### config.mk
export PLATFORM = ihp-sg13g2
export DESIGN_NAME = huff_bit_packer_flat
export DESIGN_NICKNAME = d
export VERILOG_FILES = /design/src/rtl/huff_bit_packer_if.sv /design/src/rtl/huff_bit_packer.sv /design/src/flat_wrapper.sv
export SDC_FILE = /design/constraint.sdc
export NUM_CORES = 1
export LEC_CHECK = 0
export BUFFER_PORTS_ARGS = -buffer_cell sg13g2_buf_2
export CAP_MARGIN = 40
export CORE_ASPECT_RATIO = 0.6
export CORE_MARGIN = 20
export CORE_UTILIZATION = 45
export CTS_BUF_LIST = sg13g2_buf_4
export CTS_CLUSTER_SIZE = 6
export DETAILED_ROUTE_END_ITERATION = 12
export GPL_TIMING_DRIVEN = 0
export PLACE_DENSITY = 0.64
export SLEW_MARGIN = 10
export SYNTH_ARGS = -nofsm -noshare
export SYNTH_HDL_FRONTEND = slang
export SYNTH_SLANG_ARGS = --single-unit
### constraint.sdc
create_clock -name clk -period 4.5 [get_ports clk]
set_clock_uncertainty 0.05 [all_clocks]
set_input_delay 0.45 -clock clk [delete_from_list [all_inputs] [get_ports clk]]
set_output_delay 0.45 -clock clk [all_outputs]
set_load 0.01 [all_outputs]
### src/rtl/huff_bit_packer_if.sv
// huff_bit_packer_if
//   Handshake bundle between a Huffman code producer, the bit packer and the
//   word consumer.
//   master : code producer / word consumer side (drives codes, flush, out_ready)
//   slave  : the packer (drives in_ready, output word, status)
//   Signals:
//     in_valid/in_ready      code handshake
//     code_value/code_mask   code bits, low-aligned contiguous mask
//     flush                  drain request
//     out_valid/out_ready    word handshake
//     out_data/out_nbits     packed word (oldest bit in MSB), valid bit count
//     out_last               final word of a flush
//     flush_done             one-cycle flush completion pulse
//     total_bits             running count of accepted code bits
interface huff_bit_packer_if #(
    parameter int WORD_W     = 16,
    parameter int MAX_CODE_W = 15
);
    localparam int NB_W = $clog2(WORD_W + 1);

    logic                  in_valid;
    logic                  in_ready;
    logic [MAX_CODE_W-1:0] code_value;
    logic [MAX_CODE_W-1:0] code_mask;
    logic                  flush;
    logic                  out_valid;
    logic                  out_ready;
    logic [WORD_W-1:0]     out_data;
    logic [NB_W-1:0]       out_nbits;
    logic                  out_last;
    logic                  flush_done;
    logic [31:0]           total_bits;

    modport master (
        output in_valid, code_value, code_mask, flush, out_ready,
        input  in_ready, out_valid, out_data, out_nbits, out_last,
               flush_done, total_bits
    );

    modport slave (
        input  in_valid, code_value, code_mask, flush, out_ready,
        output in_ready, out_valid, out_data, out_nbits, out_last,
               flush_done, total_bits
    );
endinterface

### src/rtl/huff_bit_packer.sv
// huff_bit_packer
//   Concatenates variable-length Huffman codes MSB-first into a continuous
//   bitstream and emits fixed WORD_W-bit words. A flush drains the trailing
//   partial word (zero padded, out_last=1) and pulses flush_done.
//   Ports:
//     clk    single clock, rising edge
//     rst_n  synchronous active-low reset
//     bus    huff_bit_packer_if.slave (code in, word out, status)
module huff_bit_packer #(
    parameter int WORD_W     = 16,
    parameter int MAX_CODE_W = 15
) (
    input  logic               clk,
    input  logic               rst_n,
    huff_bit_packer_if.slave   bus
);
    localparam int ACC_W  = WORD_W + MAX_CODE_W - 1;
    localparam int FILL_W = $clog2(ACC_W + 1);
    localparam int NB_W   = $clog2(WORD_W + 1);
    localparam int LEN_W  = $clog2(MAX_CODE_W + 1);

    localparam logic [1:0] RUN   = 2'd0;
    localparam logic [1:0] FLUSH = 2'd1;
    localparam logic [1:0] DONE  = 2'd2;

    logic [ACC_W-1:0]  acc;
    logic [FILL_W-1:0] fill;
    logic [1:0]        state;
    logic [31:0]       total;

    logic [LEN_W-1:0]  len;
    logic [ACC_W-1:0]  code_ext;
    logic [FILL_W-1:0] shamt;
    logic              accept;
    logic              pop;

    // Code length is the popcount of the (contiguous) mask.
    always_comb begin
        len = '0;
        for (int i = 0; i < MAX_CODE_W; i++)
            len = len + LEN_W'(bus.code_mask[i]);
    end

    // Masking drops value bits above len. The code is shifted so that its top
    // bit lands just below the current fill. Accept only happens with
    // fill < WORD_W, so shamt cannot go negative.
    assign code_ext = ACC_W'(bus.code_value & bus.code_mask);
    assign shamt    = FILL_W'(ACC_W) - fill - FILL_W'(len);

    assign bus.in_ready   = (state == RUN) && (fill < FILL_W'(WORD_W));
    assign bus.out_valid  = (fill >= FILL_W'(WORD_W)) || ((state == FLUSH) && (fill != '0));
    assign bus.out_data   = acc[ACC_W-1 -: WORD_W];
    assign bus.out_nbits  = (fill >= FILL_W'(WORD_W)) ? NB_W'(WORD_W) : NB_W'(fill);
    assign bus.out_last   = (state == FLUSH) && (fill <= FILL_W'(WORD_W)) && bus.out_valid;
    assign bus.flush_done = (state == DONE);
    assign bus.total_bits = total;

    assign accept = bus.in_valid && bus.in_ready;
    assign pop    = bus.out_valid && bus.out_ready;

    always_ff @(posedge clk) begin
        if (!rst_n) begin
            acc   <= '0;
            fill  <= '0;
            state <= RUN;
            total <= '0;
        end else begin
            // Accept needs fill < WORD_W and no flush in progress; pop needs
            // fill >= WORD_W or FLUSH. The two never coincide.
            if (accept) begin
                acc   <= acc | (code_ext << shamt);
                fill  <= fill + FILL_W'(len);
                total <= total + 32'(len);
            end else if (pop) begin
                acc  <= acc << WORD_W;
                fill <= fill - FILL_W'(bus.out_nbits);
            end

            case (state)
                RUN:     if (bus.flush) state <= FLUSH;
                // Empty buffer finishes at once; otherwise leave on the last pop.
                FLUSH:   if ((fill == '0) || (pop && bus.out_last)) state <= DONE;
                DONE:    state <= RUN;
                default: state <= RUN;
            endcase
        end
    end
endmodule

### src/flat_wrapper.sv
// flat-port wrapper written by rule: the top's interface ports become plain ports
module huff_bit_packer_flat 
#(
    parameter int WORD_W     = 16,
    parameter int MAX_CODE_W = 15
)
  (clk, rst_n, bus_in_valid, bus_code_value, bus_code_mask, bus_flush, bus_out_ready, bus_in_ready, bus_out_valid, bus_out_data, bus_out_nbits, bus_out_last, bus_flush_done, bus_total_bits);
  huff_bit_packer_if #(.WORD_W(WORD_W), .MAX_CODE_W(MAX_CODE_W)) bus_i ();
  input  logic clk;
  input  logic rst_n;
  input wire logic [$bits(bus_i.in_valid)-1:0] bus_in_valid;
  input wire logic [$bits(bus_i.code_value)-1:0] bus_code_value;
  input wire logic [$bits(bus_i.code_mask)-1:0] bus_code_mask;
  input wire logic [$bits(bus_i.flush)-1:0] bus_flush;
  input wire logic [$bits(bus_i.out_ready)-1:0] bus_out_ready;
  output wire logic [$bits(bus_i.in_ready)-1:0] bus_in_ready;
  output wire logic [$bits(bus_i.out_valid)-1:0] bus_out_valid;
  output wire logic [$bits(bus_i.out_data)-1:0] bus_out_data;
  output wire logic [$bits(bus_i.out_nbits)-1:0] bus_out_nbits;
  output wire logic [$bits(bus_i.out_last)-1:0] bus_out_last;
  output wire logic [$bits(bus_i.flush_done)-1:0] bus_flush_done;
  output wire logic [$bits(bus_i.total_bits)-1:0] bus_total_bits;
  assign bus_i.in_valid = bus_in_valid;
  assign bus_i.code_value = bus_code_value;
  assign bus_i.code_mask = bus_code_mask;
  assign bus_i.flush = bus_flush;
  assign bus_i.out_ready = bus_out_ready;
  assign bus_in_ready = bus_i.in_ready;
  assign bus_out_valid = bus_i.out_valid;
  assign bus_out_data = bus_i.out_data;
  assign bus_out_nbits = bus_i.out_nbits;
  assign bus_out_last = bus_i.out_last;
  assign bus_flush_done = bus_i.flush_done;
  assign bus_total_bits = bus_i.total_bits;
  huff_bit_packer #(.WORD_W(WORD_W), .MAX_CODE_W(MAX_CODE_W)) u_core (.clk(clk), .rst_n(rst_n), .bus(bus_i));
endmodule
Word level (Yosys, flattened, before mapping)
Index checks and enable logic that the tools add are counted.
- flip-flop bits (word level): 69
- bits in latches: 0
- bits in writable memories: 0
- ROM bits: 0
- bits of input ports: 35
- output and inout bits: 57
- logic and storage cells: 55
- memories: 0
- add/subtract/negate cells: 19
- multiply operators: 0
- div/mod/pow operators: 0
- order comparisons: 3
- equal/unequal tests: 4
- shift operators: 1
- muxes and demuxes: 8
- bitwise operators: 2
- reductions and logical operators: 14
- operators with widths (cell ; count):
    30-bit 2-to-1 mux ; 2
    4-bit by 1-bit adder with 4-bit output ; 13
    32-bit by 4-bit adder with 32-bit output ; 1
    30-bit OR ; 1
    30-bit by 5-bit left shift with 30-bit output ; 1
    15-bit bitwise AND ; 1
    5-bit 2-to-1 mux ; 3
    1-bit logical AND ; 7
    5-bit by 4-bit adder with 5-bit output ; 1
    5-bit greater-or-equal comparator, second input constant ; 1
    5-bit less-or-equal comparator, second input constant ; 1
    5-bit zero test ; 1
    5-bit less-than comparator, second input constant ; 1
    5-bit nonzero test ; 1
    5-bit by 4-bit subtractor with 5-bit output ; 1
    5-bit subtractor ; 1
    5-bit subtractor, first input constant ; 1
    2-bit 2-to-1 mux ; 2
    2-bit != test, second input constant ; 2
    2-bit one-hot mux with 2 select lines ; 1
    1-bit by 1-bit adder with 2-bit output ; 1
    2-bit by 1-bit == test with 1-bit output, second input constant ; 1
    2-bit == test, second input constant ; 1
    2-bit zero test ; 1
    other kinds (3) ; 4

Depth between registers and ports, before layout
Gate-level depths: netlist (run 1).
- depth after elaboration: 18
- mapped depth: 21
- mapped depth without buffers: 15

Least setup slack after synthesis (run 1)
No wires, ideal clock.
- path kind: in2reg
- from: input bus_code_mask[4]
- to: register u_core.total[31], in the netlist u_core.bus.total_bits[31]
- library setup time: 0.118 ns
- data arrival time: 3.060 ns
- required time: 4.332 ns
- setup slack: 1.272 ns
- cell stages on the path: 20
- buffers on the path: 5
- cells stage by stage: buf_8 -> xor2_1 -> xnor2_1 -> xnor2_1 -> buf_8 -> o21ai_1 -> and4_1 -> and4_1 -> buf_8 -> o21ai_1 -> a221oi_1 -> xnor2_1 -> buf_8 -> a22oi_1 -> o21ai_1 -> a22oi_1 -> buf_4 -> nor4_2 -> nand3_1 -> mux2_1
- cells in the longest elaborated chain, start to end: 12
- ends and longest elaborated chain (what ; line ; source):
    start: declaration ; flat_wrapper.sv:13 ; input wire logic [$bits(bus_i.code_mask)-1:0] bus_code_mask;
    4-bit by 1-bit adder with 4-bit output (11 in series) ; huff_bit_packer.sv:41 ; len = len + LEN_W'(bus.code_mask[i]);
    32-bit by 4-bit adder with 32-bit output ; huff_bit_packer.sv:73 ; total <= total + 32'(len);
    end signal: assignment ; huff_bit_packer.sv:73 ;
    end: declaration ; huff_bit_packer.sv:29 ; logic [31:0] total;
No other way between the ends.
A chain may end at the register's enable or synchronous reset.

Worst setup path after layout (run 1)
- from: input bus_code_mask[0]
- to: register u_core.acc[23]
- cells in the longest elaborated chain, start to end: 18
- elaborated cells on any way between the ends: 19
- those cells by class: 15 x add/sub; 1 x shift; 1 x mux; 2 x bitwise
- ends and longest elaborated chain (what ; line ; source):
    1-bit by 1-bit adder with 2-bit output ; huff_bit_packer.sv:41 ;
    4-bit by 1-bit adder with 4-bit output (13 in series) ; huff_bit_packer.sv:41 ;
    5-bit by 4-bit subtractor with 5-bit output ; huff_bit_packer.sv:48 ; assign shamt = FILL_W'(ACC_W) - fill - FILL_W'(len);
    30-bit by 5-bit left shift with 30-bit output (*) ; huff_bit_packer.sv:71 ; acc <= acc | (code_ext << shamt);
    30-bit OR (*) ; huff_bit_packer.sv:71 ;
    30-bit 2-to-1 mux (*) ; huff_bit_packer.sv:70 ; if (accept) begin
    end signal: assignment ; huff_bit_packer.sv:71 ;
    end signal: assignment ; huff_bit_packer.sv:75 ; acc <= acc << WORD_W;
    end: declaration ; huff_bit_packer.sv:26 ; logic [ACC_W-1:0] acc;
Every way passes the cells marked *; elsewhere a longest branch is shown, timed or not.

==> metrics.md, run 1 <==
| Metric | Value |
|---|---|
| Number of max-cap violations | 0 |
| Global-route wire length before repair | about 38000 um |
| Final min period | 4.160 ns |
| Yosys cell types | 31 |
| Die height | 155.3 um |
| Area of the multi-input gates | 5732 sq um |
| Most used DFF post-synth | dfrbpq_1 |
| Lkg Pwr | 617.6 nW |
| Root Driver | buf_4 |
| WL per Instance | 25.42 um |
| Layout fillers | approximately 1200 |
| Peak supply drop | 7135 uV |
| N_taps | 0 |
| FF/Latch Area | 3380 sq um |
| Register bit count reported by yosys | 69 |
| Critical path type | input port to flip-flop |
| N_diodes | 0 |
| Metal4 wire length | 395 um |
| Final setup TNS | 0 ns |
| Total global routing overflow | 0 |
| Total Routing Usage GR | 8.995% |
| CP peak stage delay | about 0.3 ns |
| Area leader, netlist | dfrbpq_1 |
| RSZ-0062 raised after global routing | no |
| Top cells by area, synth | dfrbpq_1, xnor2_1, nor2_1 |
| Initial DRC Count | 231 |
| Commonest cells post-synth | nor2_1, dfrbpq_1, buf_1, xnor2_1, a21oi_1 |
| Placed Cells incl. Taps | 918 |
| Ratio of cells with drive above 1 in the final layout | about an eighth |
| H-tree Lvls | 4 |
| PnR worst setup slack | 0.3403 ns |
| PD cells | 306.6 nW/um^2 |
| Final antenna-violating net count | 0 |
| DP HPWL | between 20000 and 25000 um |
| Area Growth Syn to Fin | 18.70% |
| Initial Util | 47.39% |
| DRC viols | 0 |
| Final Routed Wirelength | 24050 um |
| Row cnt | 29 |
| # setup viols final | 0 |
| Synth Area per Inst | 13.78 sq um |
| Vias per std cell | 5.749 |
| Post-cts gate resize count | 0 |
| Vias in the first global route | 5757 |
| Die area | 36060 sq um |
| CP Data Arrival Time | approximately 4.2 ns |
| CTS Buf Count | 17 |
| Worst path cell trace | buf_2, xnor2_1, xnor2_1, xnor2_1, buf_8, buf_1, nor4_2, nor4_2, and4_1, buf_8, o21ai_1, a221oi_1, xnor2_1, buf_8, buf_1, a21o_1, a221oi_1, nor4_1, buf_2, buf_8, buf_1, and2_1, a22oi_1, a221oi_1 |
| Worst-path clk slew | roughly 0.040 ns |
| Critical Path RT | 4.58 ns |
| Worst-Skew Late Latency | 0.28 ns |
| Final worst path period share | 92.44% |
| Initial antenna violation count | 0 |
| Final hold vios | 0 |
| Die W | 232.2 um |
| Synth Cell Area | 9974 sq um |
| Sequential share of the synthesized area | around 34% |
| Largest fanout on the critical path | 8 |
| Worst slew pin tran | 0.3165 ns |
| Nets@finish | 972 |
| CTS Sinks | 69 |
| CP endpoint kind | flip-flop |
| Post-CTS setup buffers | 0 |
| Metal2 wire length | about 12000 um |
| Total power | approximately 3.6 mW |
| WP buf/inv | 9 |
| Largest net degree at the start of global routing | 17 |
| Vias post-DR | between 5000 and 6000 |
| Cell with the most instances after synthesis | nor2_1 |
| Slew Limit Fails | 0 |
| Failing checks | fanout limit |
| Max Buffers Root-to-Sink | 2 |
| Drt pass-1 iters | 4 |
| DP Worst Slack | approximately 0.15 ns |
| Synth Instances | 724 |
| Slew HR | 87.38% |
| Fmax | 0.2404 GHz |
| Final GP Congestion | around 0.49 |
| CP top delay family | buffers and inverters |
| Yosys top cell area share | 33.89% |
| Metal3 WL | ~12000 um |
| Yosys warning count | 1 |
| Post-layout util | 56.25% |
| Critical path launch point type | input port |
| Core box area | roughly 21000 sq um |
| Outcome | complete, but fails checks |
| Worst hold-check path type | flip-flop to flip-flop |
| Max-fanout violation count | 1 |
| Worst path slowest cell | a221oi_1 |
| Port Buf Inserts | 83 |
| TritonCTS clock tree | built |
| Non-filler instance count after layout | 946 |
| # hold bufs at CTS | 0 |
| Io pins | 92 |
## through the flow
| stage | hold slack, ns | area, sq um |
|---|---|---|
| global route | 0.2479 | 11840 |
| detailed placement | 0.2230 | 11530 |
| floorplan | 0.2088 | 10470 |
| finish | 0.2336 | 11840 |
| global placement | 0.2197 | 11220 |
| CTS | 0.2332 | 11840 |
## layout make-up
cell class | count | area share [%]
Tie cell | 69 | 4.230
Timing Repair Buffer | 126 | 8.996
Inverter | 31 | 1.425
Clock buffer | 17 | 2.084
Multi-Input combinational cell | 546 | 48.41
Clock inverter | 11 | 0.5057
Buffer | 77 | 5.793
Sequential cell | 69 | 28.55
## cells by family after synthesis
group           share of synthesized area [%]
compound gates                          11.95
xor+xnor                                9.751
buf+inv                                 8.569
flops                                   33.89
mux                                     7.459
other cells                           0.07277
simple gates                            28.31
## layer usage
metal | global-route usage (%) | part of all wire, %
Metal4 | 0 | 1.6
Metal2 | 20.19 | 49
Metal5 | 0 | 0
Metal3 | 16.22 | 50
## worst register-to-register path, stage delays in order, from the launching register on
cell and delay (ns):
dfrbpq_1 0.18, buf_1 0.12, nor2_1 0.14, nand3_1 0.11
a21o_1 0.14, buf_1 0.11, xnor2_1 0.11, xnor2_1 0.12
buf_2 0.15, buf_2 0.11, buf_1 0.19, mux2_1 0.18
mux2_1 0.14, nor4_1 0.06, nor4_1 0.22
## power by group
part | internal (mW) | switching, mW
Combinational | 1.05 | 1.27
Sequential | 0.954 | 0.0503
Clock | 0.145 | 0.162
## layout by cell type (no fill, tap or decap), drive strengths merged, types with 26 or more instances in the layout
cell	Yosys	routed
xnor2	58	58
nand2	45	45
nor4	39	39
o21ai	50	50
mux2	41	41
nor3	26	26
tiehi	1	69
inv	31	42
a21oi	51	51
buf	77	220
nor2	103	103
dfrbpq	69	69
## registers in the layout, indices dropped and copies added, names as in the netlist
signal and flops:
u_core.state 2, u_core.acc 30, u_core.fill 5, u_core.bus.total_bits 32
## path summary, 6_finish.rpt
path	startpoint	to	slack [ns]	cells past startpoint
setup reg to reg	u_core.fill[0]	u_core.acc[25]	2.20	14
hold reg to reg	u_core.acc[14]	u_core.acc[14]	0.23	2
hold / removal	u_core.acc[14]	u_core.acc[14]	0.23	2
setup / recovery	bus_code_mask[0]	u_core.acc[23]	0.34	24
Power figures use the tool's default switching activity.
==> inputs of run 2 (changes only) <==
GPL_TIMING_DRIVEN = 1   (was 0)
==> metrics.md, run 2 (same netlist as run 1, synthesis figures left out) <==
| Metric | Value |
|---|---|
| Io pins | 92 |
| Die height | 155.3 um |
| Slew Limit Fails | 0 |
| CP Data Arrival Time | 4.11 ns |
| Initial antenna violation count | 0 |
| PD cells | 300.3 nW/um^2 |
| Core box area | about 21000 sq um |
| Worst slew pin tran | roughly 0.36 ns |
| Total Routing Usage GR | 8.076% |
| Die area | 36060 sq um |
| Row cnt | 29 |
| Drt pass-1 iters | 4 |
| Final Routed Wirelength | 21690 um |
| DRC viols | 0 |
| # hold bufs at CTS | 0 |
| TritonCTS clock tree | built |
| Most common cell after layout, fill and taps aside | nor2_1 |
| Port Buf Inserts | 91 |
| Worst path cell trace | buf_2, xor2_1, xnor2_1, xnor2_1, buf_1, nand4_1, and4_1, a22oi_1, o21ai_1, a221oi_1, xnor2_1, a21o_1, a221oi_1, nor4_1, buf_1, buf_4, buf_1, buf_1, nor4_1, nor4_1 |
| Final GP Congestion | 0.4962 |
| Nets@finish | 915 |
| Final worst path period share | 89.39% |
| CP peak stage delay | 0.35 ns |
| Final antenna-violating net count | 0 |
| WL per Instance | between 20 and 25 um |
| Root Driver | buf_4 |
| Final hold vios | 0 |
| Total global routing overflow | 0 |
| Number of max-cap violations | 0 |
| CTS Sinks | 69 |
| Max reg flops | 32 |
| Lkg Pwr | 642.8 nW |
| Largest fanout on the critical path | 8 |
| Failing checks | fanout limit |
| Max-fanout violation count | 1 |
| Max Buffers Root-to-Sink | 2 |
| Post-CTS setup buffers | 0 |
| Vias per std cell | 5.876 |
| Largest net degree at the start of global routing | 17 |
| Initial Util | 47.39% |
| CP endpoint kind | flip-flop |
| Hold_ws | 0.2339 ns |
| Worst hold-check path type | flip-flop to flip-flop |
| Fmax | 0.2486 GHz |
| Ratio of cells with drive above 1 in the final layout | 13.16% |
| Worst-Skew Late Latency | roughly 0.29 ns |
| Worst-path clk slew | 0.04 ns |
| N_diodes | 0 |
| Outcome | complete, but fails checks |
| Vias post-DR | 5224 |
| Global-route wire length before repair | 34190 um |
| DP HPWL | 17790 um |
| Most frequent cells in the layout | nor2_1, buf_2, dfrbpq_1, tiehi, xnor2_1 |
| Initial DRC Count | 211 |
| Critical Path RT | 4.58 ns |
| Peak supply drop | approximately 6200 uV |
| H-tree Lvls | 4 |
| Layout fillers | 1261 |
| CP most frequent cell | buf_1 |
| Final setup TNS | 0 ns |
| Critical path type | input port to flip-flop |
| N_taps | 0 |
| Slew HR | 85.48% |
| CTS Buf Count | 17 |
| Critical path launch point type | input port |
| Area Growth Syn to Fin | 13.53% |
| # setup viols final | 0 |
| Die W | 232.2 um |
| Final min period | 4.022 ns |
| Vias in the first global route | 5291 |
| RSZ-0062 raised after global routing | no |
| Post-cts gate resize count | 0 |
| Worst path slowest cell | xnor2_1 |
run 2: final timing paths:
| path | startpoint | end | slack (ns) | cells after the start |
|---|---|---|---|---|
| worst max-delay path | bus_code_mask[4] | u_core.acc[24] | 0.48 | 20 |
| worst min-delay path | u_core.acc[11] | u_core.acc[11] | 0.23 | 2 |
| worst max register to register | u_core.fill[0] | u_core.acc[24] | 2.34 | 12 |
| worst min register to register | u_core.acc[11] | u_core.acc[11] | 0.23 | 2 |
run 2: power by group:
group / internal [mW] / switching (mW)
registers: 0.954 / 0.0579
logic: 0.931 / 1.15
clock network: 0.145 / 0.159
run 2: layer usage:
layer | track usage (%) | routed length [um]
Metal2 | 18.69 | 10850
Metal3 | 14.13 | 10420
Metal4 | 0 | 418
Metal5 | 0 | 7
run 2: critical path, delay by kind of cell:
family / cells / cell delay (ns)
AO/OA/AOI/OAI: 5 / 0.86
AND/OR/NAND/NOR: 5 / 0.71
XOR/XNOR: 4 / 1.10
buffers and inverters: 6 / 1.00
run 2: area by class of cell:
class	count	area (sq um)	share of cell area, %
repair buffers	146	1236	10.91
tie cells	69	500.8	4.422
multi-input cells	546	5732	50.62
inverters	31	168.7	1.490
clock inverters	11	59.88	0.5288
flip-flops and latches	69	3380	29.85
clock buffers	17	246.8	2.179
run 2: through the flow:
| stage | instances | utilization [%] | instance area (sq um) | worst slack [ns] | total power, mW |
|---|---|---|---|---|---|
| finish | 889 | 53.80 | 11320 | 0.4775 | 3.401 |
| global route | 889 | 53.80 | 11320 | 0.1822 | 3.616 |
| CTS | 889 | 53.80 | 11320 | 0.5631 | 3.389 |
| detailed placement | 861 | 52.34 | 11020 | 0.3047 | 3.068 |
| global placement | 861 | 52.34 | 11020 | 0.4962 | 3.035 |
| floorplan | 792 | - | 10470 | 1.272 | 2.675 |
==> inputs of run 3 (changes only) <==
CORE_MARGIN = 24   (was 20)
==> metrics.md, run 3 (same netlist as run 1, synthesis figures left out) <==
| Metric | Value |
|---|---|
| Slew HR | 84.60% |
| Total power | 3.410 mW |
| N_diodes | 0 |
| Final hold vios | 0 |
| Die height | 163.3 um |
| Most used routing layer | Metal2 |
| Worst slew pin tran | approximately 0.39 ns |
| Core box area | roughly 21000 sq um |
| PD cells | 301.1 nW/um^2 |
| Ratio of cells with drive above 1 in the final layout | a little over an eighth |
| Nets@finish | 916 |
| Final setup TNS | 0 ns |
| Grt Metal3 use | 13.05% |
| WL per Instance | around 25 um |
| Most frequent cells in the layout | nor2_1, buf_2, dfrbpq_1, tiehi, xnor2_1 |
| Max reg flops | 32 |
| Critical path launch point type | input port |
| Fmax | 0.2488 GHz |
| Vias per std cell | about 6 |
| Placed Area | around 11000 sq um |
| Initial Util | 47.39% |
| Initial antenna violation count | 0 |
| Final GP Congestion | 0.5070 |
| Largest fanout on the critical path | 8 |
| Layout fillers | approximately 1200 |
| Io pins | 92 |
| Final antenna-violating net count | 0 |
| DRC viols | 0 |
| Number of max-cap violations | 0 |
| TritonCTS clock tree | built |
| Final min period | 4.020 ns |
| Hold_ws | 0.2394 ns |
| Initial DRC Count | 329 |
| N_taps | 0 |
| H-tree Lvls | 4 |
| Die area | 39230 sq um |
| Lkg Pwr | 647.8 nW |
| Final Routed Wirelength | 22370 um |
| PnR worst setup slack | 0.4804 ns |
| Port Buf Inserts | about 90 |
| Worst-path clk slew | 0.04 ns |
| Max-fanout violation count | 1 |
| Post-layout util | 53.80% |
| # setup viols final | 0 |
| DP Worst Slack | 0.2998 ns |
| Final worst path period share | around nine tenths |
| Die W | around 240 um |
| Metal2 usage | 17.82% |
| # hold bufs at CTS | 0 |
| Max Buffers Root-to-Sink | 2 |
| Vias post-DR | 5294 |
| Finished layout cell area | between 10000 and 15000 sq um |
| Area of the multi-input gates | 5732 sq um |
| Total global routing overflow | 0 |
| Most common cell after layout, fill and taps aside | nor2_1 |
| Non-filler instance count after layout | 890 |
| CP endpoint kind | flip-flop |
| Root Driver | buf_4 |
| Slew Limit Fails | 0 |
| Outcome | complete, but fails checks |
| Vias in the first global route | around 5400 |
| CTS Buf Count | 17 |
| Critical Path RT | 4.61 ns |
| Row cnt | 29 |
| Worst hold-check path type | flip-flop to flip-flop |
| Post-CTS setup buffers | 0 |
| Worst path cell trace | buf_2, xor2_1, xnor2_1, xnor2_1, buf_1, nand4_1, and4_1, a22oi_1, o21ai_1, a221oi_1, xnor2_1, buf_1, a21o_1, a221oi_1, nor4_1, buf_2, buf_1, buf_1, mux2_1, nor4_1, nor4_1 |
| Placed Cells incl. Taps | 862 |
| CTS Sinks | 69 |
| CP Data Arrival Time | 4.13 ns |
| Metal4 usage | 0.01129% |
| CP most frequent cell | buf_1 |
| Post-cts gate resize count | 0 |
| Worst path slowest cell | xnor2_1 |
| CP peak stage delay | 0.33 ns |
| RSZ-0062 raised after global routing | no |
| Area Growth Syn to Fin | 13.53% |
| Global-route wire length before repair | ~35000 um |
| DP HPWL | about 19000 um |
| Largest net degree at the start of global routing | 17 |
| Worst-Skew Late Latency | 0.28 ns |
| Peak supply drop | 4682 uV |
| Total Routing Usage GR | 7.589% |
| Critical path type | input port to flip-flop |
| Failing checks | fanout limit |
| Drt pass-1 iters | 4 |
| FF/Latch Area | 3380 sq um |
run 3: where the power goes:
group          switching [mW]  internal [mW]
logic                    1.17          0.930
clock network           0.152          0.145
registers              0.0582          0.955
total                    1.38           2.03
run 3: worst paths after layout:
kind	from	end	slack, ns	cells after the start
setup reg to reg	u_core.fill[0]	u_core.acc[25]	2.36	10
hold / removal	u_core.acc[0]	u_core.acc[0]	0.24	2
setup / recovery	bus_code_mask[4]	u_core.acc[19]	0.48	21
hold reg to reg	u_core.acc[0]	u_core.acc[0]	0.24	2
run 3: worst max-delay path, delay by kind of cell:
| kind | cells | cell delay, ns |
|---|---|---|
| AO/OA/AOI/OAI | 5 | 0.79 |
| XOR/XNOR | 4 | 1.07 |
| AND/OR/NAND/NOR | 5 | 0.61 |
| buffers and inverters | 6 | 1.03 |
| multiplexers | 1 | 0.18 |
run 3: layout make-up:
class | count | area share [%]
clock buffers | 17 | 2.179
clock inverters | 11 | 0.5288
inverters | 31 | 1.490
multi-input cells | 546 | 50.62
flip-flops and latches | 69 | 29.85
tie cells | 69 | 4.422
repair buffers | 147 | 10.91
run 3: metal layers:
metal | vias up | wire length [um]
Metal5 | - | 0
Metal4 | 0 | 581
Metal3 | 144 | 10620
Metal2 | 2392 | 11170
Metal1 | 2758 | -
